$ cat config.mk
export PLATFORM = ihp-sg13g2
export DESIGN_NAME = param_router
export DESIGN_NICKNAME = d
export VERILOG_FILES = /design/src/rtl/param_router.sv
export SDC_FILE = /design/constraint.sdc
export NUM_CORES = 1
export LEC_CHECK = 0
export CAP_MARGIN = 15
export CORE_ASPECT_RATIO = 0.75
export CORE_MARGIN = 24
export CORE_UTILIZATION = 45
export DETAILED_ROUTE_END_ITERATION = 10
export DONT_BUFFER_PORTS = 1
export GPL_TIMING_DRIVEN = 0
export SLEW_MARGIN = 15
export SYNTH_ARGS = -nofsm -noshare
export SYNTH_HDL_FRONTEND = slang
export SYNTH_SLANG_ARGS = --single-unit
$ cat constraint.sdc
create_clock -name clk -period 2.53 [get_ports clk]
set_input_delay 0.3795 -clock clk [delete_from_list [all_inputs] [get_ports clk]]
set_output_delay 0.3795 -clock clk [all_outputs]
set_load 0.03 [all_outputs]
$ cat src/rtl/param_router.sv
`default_nettype none
// ============================================================================
//  Module      : param_router
//  Description : Store-and-forward router buffer. Words from dp_bus are held in
//                addressed slots, each with a valid bit. A forward moves a slot
//                onto the registered r_out port and frees the slot. A flush
//                state machine drains every valid slot in ascending order.
//                Optional feature macro: ROUTER_BYPASS_EN (same-address
//                store+forward to an empty slot passes dp_bus straight out).
//  Revision    : 1.0 - initial release
// ============================================================================
module param_router #(
  parameter int DATA_W = 8,
  parameter int DEPTH  = 16,
  localparam int AW    = $clog2(DEPTH)
) (
  input  logic              clk,
  input  logic              rst,
  input  logic [DATA_W-1:0] dp_bus,
  input  logic [AW-1:0]     inAddr,
  input  logic [AW-1:0]     outAddr,
  input  logic              st_router,
  input  logic              fw_router,
  input  logic              flush,
  output logic [DATA_W-1:0] r_out,
  output logic              r_valid,
  output logic [AW-1:0]     r_addr,
  output logic              received,
  output logic              acknowledge,
  output logic              err_ovr,
  output logic              err_empty,
  output logic [AW:0]       count,
  output logic              full,
  output logic              empty,
  output logic              flush_done
);

  typedef enum logic [0:0] {
    ST_IDLE  = 1'b0,
    ST_FLUSH = 1'b1
  } state_t;

  state_t              state_q, state_d;
  logic [AW-1:0]       ptr_q, ptr_d;
  logic [DEPTH-1:0]    valid_q, valid_d;
  logic [AW:0]         count_q, count_d;
  logic [DATA_W-1:0]   r_out_q, r_out_d;
  logic [AW-1:0]       r_addr_q, r_addr_d;
  logic                r_valid_q, r_valid_d;
  logic                received_q, received_d;
  logic                err_ovr_q, err_ovr_d;
  logic                err_empty_q, err_empty_d;
  logic                flush_done_q, flush_done_d;

  logic [DATA_W-1:0]   buf_q [DEPTH];
  logic                wr_en;
  logic                inc;
  logic                dec;
  logic                same_addr;

  assign same_addr = st_router && fw_router && (inAddr == outAddr);

  // Next-state logic for the FSM, slot valid bits, occupancy and output strobes.
  always_comb begin
    state_d      = state_q;
    ptr_d        = ptr_q;
    valid_d      = valid_q;
    r_out_d      = r_out_q;
    r_addr_d     = r_addr_q;
    r_valid_d    = 1'b0;
    received_d   = 1'b0;
    err_ovr_d    = 1'b0;
    err_empty_d  = 1'b0;
    flush_done_d = 1'b0;
    wr_en        = 1'b0;
    inc          = 1'b0;
    dec          = 1'b0;

    case (state_q)
      ST_IDLE: begin
        if (flush) begin
          // Flush wins over any store/forward in the same cycle.
          if (count_q != '0) begin
            state_d = ST_FLUSH;
            ptr_d   = '0;
          end
        end else if (same_addr && valid_q[inAddr]) begin
          // Swap: old word leaves, new word takes its place; slot stays valid.
          r_out_d    = buf_q[outAddr];
          r_addr_d   = outAddr;
          r_valid_d  = 1'b1;
          wr_en      = 1'b1;
          received_d = 1'b1;
        end else if (same_addr) begin
`ifdef ROUTER_BYPASS_EN
          // Empty slot: the incoming word goes straight out, never stored.
          r_out_d    = dp_bus;
          r_addr_d   = outAddr;
          r_valid_d  = 1'b1;
          received_d = 1'b1;
`else
          // Empty slot: the store lands, the forward reports an empty slot.
          wr_en           = 1'b1;
          valid_d[inAddr] = 1'b1;
          inc             = 1'b1;
          received_d      = 1'b1;
          err_empty_d     = 1'b1;
`endif
        end else begin
          if (st_router) begin
            if (!valid_q[inAddr]) begin
              wr_en           = 1'b1;
              valid_d[inAddr] = 1'b1;
              inc             = 1'b1;
              received_d      = 1'b1;
            end else begin
              err_ovr_d = 1'b1;
            end
          end
          if (fw_router) begin
            if (valid_q[outAddr]) begin
              r_out_d          = buf_q[outAddr];
              r_addr_d         = outAddr;
              r_valid_d        = 1'b1;
              valid_d[outAddr] = 1'b0;
              dec              = 1'b1;
            end else begin
              err_empty_d = 1'b1;
            end
          end
        end
      end

      ST_FLUSH: begin
        if (valid_q[ptr_q]) begin
          r_out_d        = buf_q[ptr_q];
          r_addr_d       = ptr_q;
          r_valid_d      = 1'b1;
          valid_d[ptr_q] = 1'b0;
          dec            = 1'b1;
        end
        if (ptr_q == AW'(DEPTH - 1)) begin
          flush_done_d = 1'b1;
          state_d      = ST_IDLE;
        end else begin
          ptr_d = ptr_q + 1'b1;
        end
      end

      default: state_d = ST_IDLE;
    endcase

    count_d = count_q + {{AW{1'b0}}, inc} - {{AW{1'b0}}, dec};
  end

  // Control state, occupancy and registered outputs with asynchronous reset.
  always_ff @(posedge clk or posedge rst) begin
    if (rst) begin
      state_q      <= ST_IDLE;
      ptr_q        <= '0;
      valid_q      <= '0;
      count_q      <= '0;
      r_out_q      <= '0;
      r_addr_q     <= '0;
      r_valid_q    <= 1'b0;
      received_q   <= 1'b0;
      err_ovr_q    <= 1'b0;
      err_empty_q  <= 1'b0;
      flush_done_q <= 1'b0;
    end else begin
      state_q      <= state_d;
      ptr_q        <= ptr_d;
      valid_q      <= valid_d;
      count_q      <= count_d;
      r_out_q      <= r_out_d;
      r_addr_q     <= r_addr_d;
      r_valid_q    <= r_valid_d;
      received_q   <= received_d;
      err_ovr_q    <= err_ovr_d;
      err_empty_q  <= err_empty_d;
      flush_done_q <= flush_done_d;
    end
  end

  // Slot storage; contents are meaningless until the valid bit is set, so no reset.
  always_ff @(posedge clk) begin
    if (wr_en) begin
      buf_q[inAddr] <= dp_bus;
    end
  end

  assign r_out       = r_out_q;
  assign r_addr      = r_addr_q;
  assign r_valid     = r_valid_q;
  assign received    = received_q;
  assign err_ovr     = err_ovr_q;
  assign err_empty   = err_empty_q;
  assign flush_done  = flush_done_q;
  assign count       = count_q;
  assign full        = (count_q == (AW + 1)'(DEPTH));
  assign empty       = (count_q == '0);
  assign acknowledge = (state_q == ST_IDLE) && !st_router && !fw_router;

endmodule
`default_nettype wire

==> results.toml, run 1 <==
[flow_run]
drv_cap = 0

[final_layout]
seq_area_um2 = 8380
area_growth_pct = 16.0
drive_above_1_share_pct = 10.8
n_antenna_cell = 0
layout.nets = 1034
fillers = 2065
multi_input_area_um2 = 8630

[cts]
clk_pin_slew_worst_paths_ns = 0.03
hold_buffers = 0
cts_tree = "done"
cts_root_buf = "buf_8"
cts_resized = 0
cts-buffers-inserted = 49
clk_latency_ns = 0.38
htreeDepth = 5
cts_buffer_depth = 3
cts_setup_buffers = 0
cts_sinks = 171

[timing]
max_freq_mhz = 426
finalSetupViolations = 0
finalCriticalPeriod_ns = 2.35
relSlewSlack_pct = 78.4
hold_viol = 0
fin_skew_ns = 0.00967
holdWs_ns = 0.154
drv_fanout = 1
slew_violations = 0
worstMarginPinSlew_ns = 0.543
timing.final.ws_setup_ns = 0.184
period_share_pct = 92.7
rsz0062_at_grt = "no"
finalSetupTns_ns = 0

[logic_synthesis]
synth_top_area_share_pct = 46.5
ys_top_cells_by_area = "dfrbpq_1 (47%), mux4_1 (19%), mux2_1 (15%), a21oi_1 (2.4%), buf_1 (2.0%)"
ys_seq_elements = 171
yosysWarnings = 1
synth_ff_type = "dfrbpq_1"
syn_area_um2 = 18000
yosysUniqueCellTypes = 35
ys_seq_area_share_pct = 46.5
avgSynthCellArea_um2 = 23.0
synth.most_common_cell = "dfrbpq_1"
synthCells = 782
synth_top_cell_by_area = "dfrbpq_1"
synth_commonest_cells = "dfrbpq_1 (171), mux2_1 (145), mux4_1 (90)"

[die]
die-area_um2 = 61700
die_y_um = 221
coreArea_um2 = 39300
ioPinCount = 46
die_w_um = 279
taps = 0
start_util_pct = 45.8
num_rows = 45

[routing]
wl_metal2_um = 18100
postRouteAntennaNets = 0
avgViaCountPerCell = 6.66
metal3_length_um = 22100
avgRoutedWirePerCell_um = 40.5
drt-initial-drc-count = 244
first_pass_iters = 4
wl_metal4_um = 871
postRouteWirelength_um = 41300
drc = 0
vias = 6809

[critical_path]
cp-end-kind = "flip-flop"
reg2reg_from = "ptr_q[0]"
reg2reg_slack_ns = 0.27
critPathRequiredTime_ns = 2.77
start_kind = "primary input"
worstPathArrival_ns = 2.59
r2r-end = "r_out[4]"
critPathMaxFanout = 8
crit_type = "in -> reg"
rr_worst_depth = 8

[global_route]
top_usage_layer = "Metal2"
overflow = 0
grt_pass1_wl_um = 59500
use_metal4_pct = 0.0774
track_usage_pct = 8.86
grt_start_max_net_pins = 17
grt_use_metal2_pct = 17.7
grt_pass1_vias = 7310
antenna_found_initial = 0
grt.metal3_usage_pct = 17.4

[worst_hold_path]
whs_path_depth = 2
min_to = "err_ovr"
worst_hold_path_type = "in -> reg"
worstHoldStart = "flush"

[power]
p_int_mw = 8.05
power_density_nw_per_um2 = 517
pwr-share-clk_pct = 26.0
power_frac_comb_pct = 27.7
ir_worst_vdd_v = 0.00816
power_switching_mw = 2.75
p_sw_share_pct = 25.4
seqPwrFrac_pct = 46.3
leakage_nw = 1290

[outcome]
violations = "max-fanout violations"
status = "complete, but fails checks"

[placed_design]
portBuffers = 0
post-dp-hpwl_um = 31400
routabilityCongestion = 0.481
post-place-ws_ns = -0.346
power by group through the flow:
| stage | clock [mW] | sequential, mW | combinational [mW] |
|---|---|---|---|
| after floorplan | 0 | 4.90 | 2.26 |
| after global placement | 0 | 5.02 | 2.79 |
| after detailed placement | 0 | 5.03 | 2.94 |
| after CTS | 2.82 | 5.00 | 2.96 |
| after global routing | 2.95 | 5.06 | 3.16 |
| final | 2.81 | 5.00 | 2.99 |
area by class of cell:
class                           count  area share, %
Timing Repair Buffer               53           1.85
Multi-Input combinational cell    506           41.4
Clock inverter                     11          0.287
Inverter                           14          0.374
Clock buffer                       49           7.21
Buffer                             90           4.34
Tie cell                          128           4.45
Sequential cell                   171           40.1
metrics by stage:
step	instances	power, mW	util [%]	instance area, µm²
after global routing	1022	11.2	53.1	20900
final	1022	10.8	53.1	20900
after floorplan	909	7.16	-	18900
after CTS	1022	10.8	53.1	20900
after detailed placement	962	7.97	49.2	19300
after global placement	909	7.82	48.2	18900
state kept, by name, summed over array words and instances (netlist names):
signal and flops:
err_empty 1, valid_q 16, flush_done 1, received 1
count 5, err_ovr 1, state_q 1, r_valid 1
r_addr 4, r_out 8, ptr_q 4, buf_q 128
cell usage in the layout, fill, tap and decap left out, types with 3 or more instances in the layout:
| master | instances |
|---|---|
| nor3_2 | 4 |
| nand2_1 | 31 |
| nor2b_1 | 18 |
| o21ai_1 | 26 |
| and2_1 | 9 |
| buf_1 | 101 |
| buf_4 | 14 |
| xnor2_1 | 4 |
| a21oi_1 | 48 |
| nand2_2 | 11 |
| inv_1 | 24 |
| buf_16 | 18 |
| buf_2 | 24 |
| nand3_1 | 6 |
| and4_1 | 4 |
| nor2_1 | 36 |
| nand2b_1 | 5 |
| tiehi | 128 |
| nor4_1 | 3 |
| mux2_1 | 145 |
| mux4_1 | 90 |
| nor3_1 | 24 |
| a21o_1 | 17 |
| xor2_1 | 6 |
| or2_1 | 8 |
| dfrbpq_1 | 171 |
| buf_8 | 35 |
kinds of logic after synthesis:
| group | Yosys count | synth area share (%) |
|---|---|---|
| AOI/OAI and AO/OA | 95 | 5.21 |
| xor gates and xnor gates | 10 | 0.806 |
| buffers and inverters | 104 | 5.46 |
| DFF | 171 | 46.5 |
| muxes | 236 | 33.8 |
| other | 1 | 0.0403 |
| and+or+nand+nor | 165 | 8.16 |
layer usage:
layer | part of all wire (%) | vias to the layer above
Metal5 | 0.62 | -
Metal1 | - | 3445
Metal3 | 53 | 143
Metal4 | 2.1 | 14
Metal2 | 44 | 3207
worst max-delay path by stage:
stage	startpoint	end	cells after the start	slack, ns
after floorplan	inAddr[0]	valid_q[6]	11	0.90
after global placement	outAddr[0]	r_out[6]	8	0.54
after detailed placement	outAddr[0]	r_out[6]	11	-0.35
after CTS	outAddr[0]	r_out[6]	11	0.05
after global routing	outAddr[0]	r_out[6]	11	0.12
final	outAddr[0]	r_out[6]	11	0.18
worst max-delay path: stages:
cell,delay (ns)
buf_4,0.07
buf_1,0.24
buf_4,0.20
buf_1,0.32
buf_2,0.24
buf_2,0.26
mux4_1,0.29
mux4_1,0.19
nor2b_1,0.08
a21oi_1,0.21
a21oi_1,0.11
(Power assumes the default switching activity.)
==> run 2: changes to the inputs <==
--- a/config.mk
+++ b/config.mk
@@ -7,11 +7,12 @@
 export LEC_CHECK = 0
 export CAP_MARGIN = 15
 export CORE_ASPECT_RATIO = 0.75
-export CORE_MARGIN = 24
+export CORE_MARGIN = 17
 export CORE_UTILIZATION = 45
 export DETAILED_ROUTE_END_ITERATION = 10
 export DONT_BUFFER_PORTS = 1
 export GPL_TIMING_DRIVEN = 0
+export SETUP_SLACK_MARGIN = 0.4
 export SLEW_MARGIN = 15
 export SYNTH_ARGS = -nofsm -noshare
 export SYNTH_HDL_FRONTEND = slang
==> run 2 against run 1 <==
  * The flow still finishes with violations (max-fanout violations)
  * Highest routed layer unchanged
  * Wire length decreased by 1.5%
  * Hold slack improved by 0.0013 ns
  * Combinational power about the same
  * Critical path type is now reg -> reg
  * Clock power about the same
  * Total power increased by 0.12%
  * Sequential power about the same
==> results.toml, run 2 (synthesis gave the netlist of run 1 again) <==
[critical_path]
start_kind = "flip-flop"
cpLargestDelayFamily = "buffers and inverters"
reg2reg_slack_ns = 0.45
crit_slowest_cell = "buf_1"
reg2reg_from = "ptr_q[1]"
worstPathArrival_ns = 2.33
slowest_delay_ns = 0.37
path_cells = "buf_2 -> buf_1 -> buf_2 -> buf_1 -> mux4_1 -> mux4_1 -> a21oi_1 -> a21oi_1"
crit_buf_inv = 4
critPathMaxFanout = 8
critPathRequiredTime_ns = 2.77
crit_type = "reg -> reg"
rr_worst_depth = 8
r2r-end = "r_out[5]"
cp-end-kind = "flip-flop"

[placed_design]
routabilityCongestion = 0.477
postPlaceCellArea_um2 = 19300
post-dp-hpwl_um = 31000
portBuffers = 0

[die]
start_util_pct = 45.9
taps = 0
coreArea_um2 = 39200
die_y_um = 207
num_rows = 45
die-area_um2 = 54900
ioPinCount = 46
die_w_um = 265

[timing]
period_share_pct = 82.4
max_freq_mhz = 480
rsz0062_at_grt = "yes"
finalCriticalPeriod_ns = 2.08
worstMarginPinSlew_ns = 0.533
holdWs_ns = 0.155
fin_skew_ns = 0.0119
hold_viol = 0
slew_violations = 0
relSlewSlack_pct = 78.7
finalSetupViolations = 0
drv_fanout = 1

[global_route]
track_usage_pct = 9.78
grt_pass1_vias = 7330
grt_pass1_wl_um = 58600
antenna_found_initial = 0
overflow = 0
grt_start_max_net_pins = 17

[power]
power_frac_comb_pct = 27.6
pwr-share-clk_pct = 26.2
leakage_nw = 1280
ir_worst_vdd_v = 0.0132
power_switching_mw = 2.76
power_density_nw_per_um2 = 518
seqPwrFrac_pct = 46.2
p_int_mw = 8.05
p_sw_share_pct = 25.5

[cts]
cts_root_buf = "buf_8"
htreeDepth = 5
cts-buffers-inserted = 49
cts_sinks = 171
cts_tree = "done"
cts_setup_buffers = 0
hold_buffers = 0
clk_pin_slew_worst_paths_ns = 0.03
cts_buffer_depth = 3
clk_latency_ns = 0.38

[worst_hold_path]
min_to = "err_ovr"
whs_path_depth = 2
worst_hold_path_type = "in -> reg"
worstHoldStart = "flush"

[final_layout]
area_growth_pct = 16.1
fin_area_um2 = 20900
n_antenna_cell = 0
regMostFlops = "buf_q"
largest_reg_flops = 128
fillers = 2073
drive_above_1_share_pct = 11.1
layout_common_cells = "dfrbpq_1 (171), mux2_1 (145), tiehi (128)"
layout.nets = 1035
layout_commonest_cell = "dfrbpq_1"

[routing]
vias = 6831
postRouteAntennaNets = 0
avgRoutedWirePerCell_um = 39.8
drt-initial-drc-count = 322
first_pass_iters = 4
drc = 0
postRouteWirelength_um = 40700
avgViaCountPerCell = 6.68

[flow_run]
drv_cap = 0

[outcome]
status = "complete, but fails checks"
violations = "max-fanout violations"
## run 2: stage by stage
stage / setup TNS, ns / std cells / total power, mW / worst slack, ns / utilization, %
floorplan: 0 / 909 / 7.16 / 0.896 / -
global placement: 0 / 909 / 7.81 / 0.509 / 48.3
detailed placement: -1.83 / 963 / 7.96 / -0.348 / 49.3
CTS: 0 / 1023 / 10.8 / 0.408 / 53.3
global route: 0 / 1023 / 11.1 / 0.390 / 53.3
finish: 0 / 1023 / 10.8 / 0.446 / 53.3
## run 2: what timing repair did
action	CTS	global route
endpoints found under the setup margin	10	8
resized for setup	3	3
cloned	0	0
## run 2: how the worst max path moves through the flow
stage,startpoint,end,slack (ns),cells after the start
finish,ptr_q[1],r_out[5],0.45,8
global route,ptr_q[1],r_out[6],0.39,8
CTS,outAddr[0],r_out[6],0.41,11
detailed placement,outAddr[0],r_out[6],-0.35,11
global placement,outAddr[1],r_out[3],0.51,8
floorplan,inAddr[0],valid_q[6],0.90,11
## run 2: power by group through the flow
| stage | clock, mW | combinational (mW) | sequential, mW |
|---|---|---|---|
| 2_1_floorplan | 0 | 2.26 | 4.90 |
| 3_5_place_dp | 0 | 2.93 | 5.03 |
| 4_1_cts | 2.83 | 2.95 | 4.99 |
| 3_3_place_gp | 0 | 2.80 | 5.02 |
| 6_report | 2.83 | 2.99 | 4.99 |
| 5_1_grt | 2.96 | 3.14 | 5.04 |
## run 2: area by class of cell
| cell class | instances | area, µm² | share of cell area [%] |
|---|---|---|---|
| plain buffers | 90 | 905 | 4.33 |
| multi-input cells | 506 | 8630 | 41.3 |
| clock buffers | 49 | 1500 | 7.20 |
| repair buffers | 54 | 406 | 1.95 |
| flip-flops and latches | 171 | 8380 | 40.1 |
| inverters | 14 | 78.0 | 0.373 |
| tie cells | 128 | 929 | 4.45 |
| clock inverters | 11 | 59.9 | 0.287 |
## run 2: metal layers
| metal | global-route usage (%) | routed length (µm) | up-vias |
|---|---|---|---|
| Metal5 | 0 | 37 | - |
| Metal4 | 0 | 511 | 8 |
| Metal3 | 19.4 | 22000 | 121 |
| Metal2 | 19.7 | 18200 | 3259 |
| Metal1 | - | - | 3443 |
## run 2: worst reg2reg max path, delay by kind of cell (launching register included)
family | cells | stage delay (ns)
buf+inv | 4 | 0.95
mux | 2 | 0.53
compound gates | 2 | 0.31
flops | 1 | 0.17
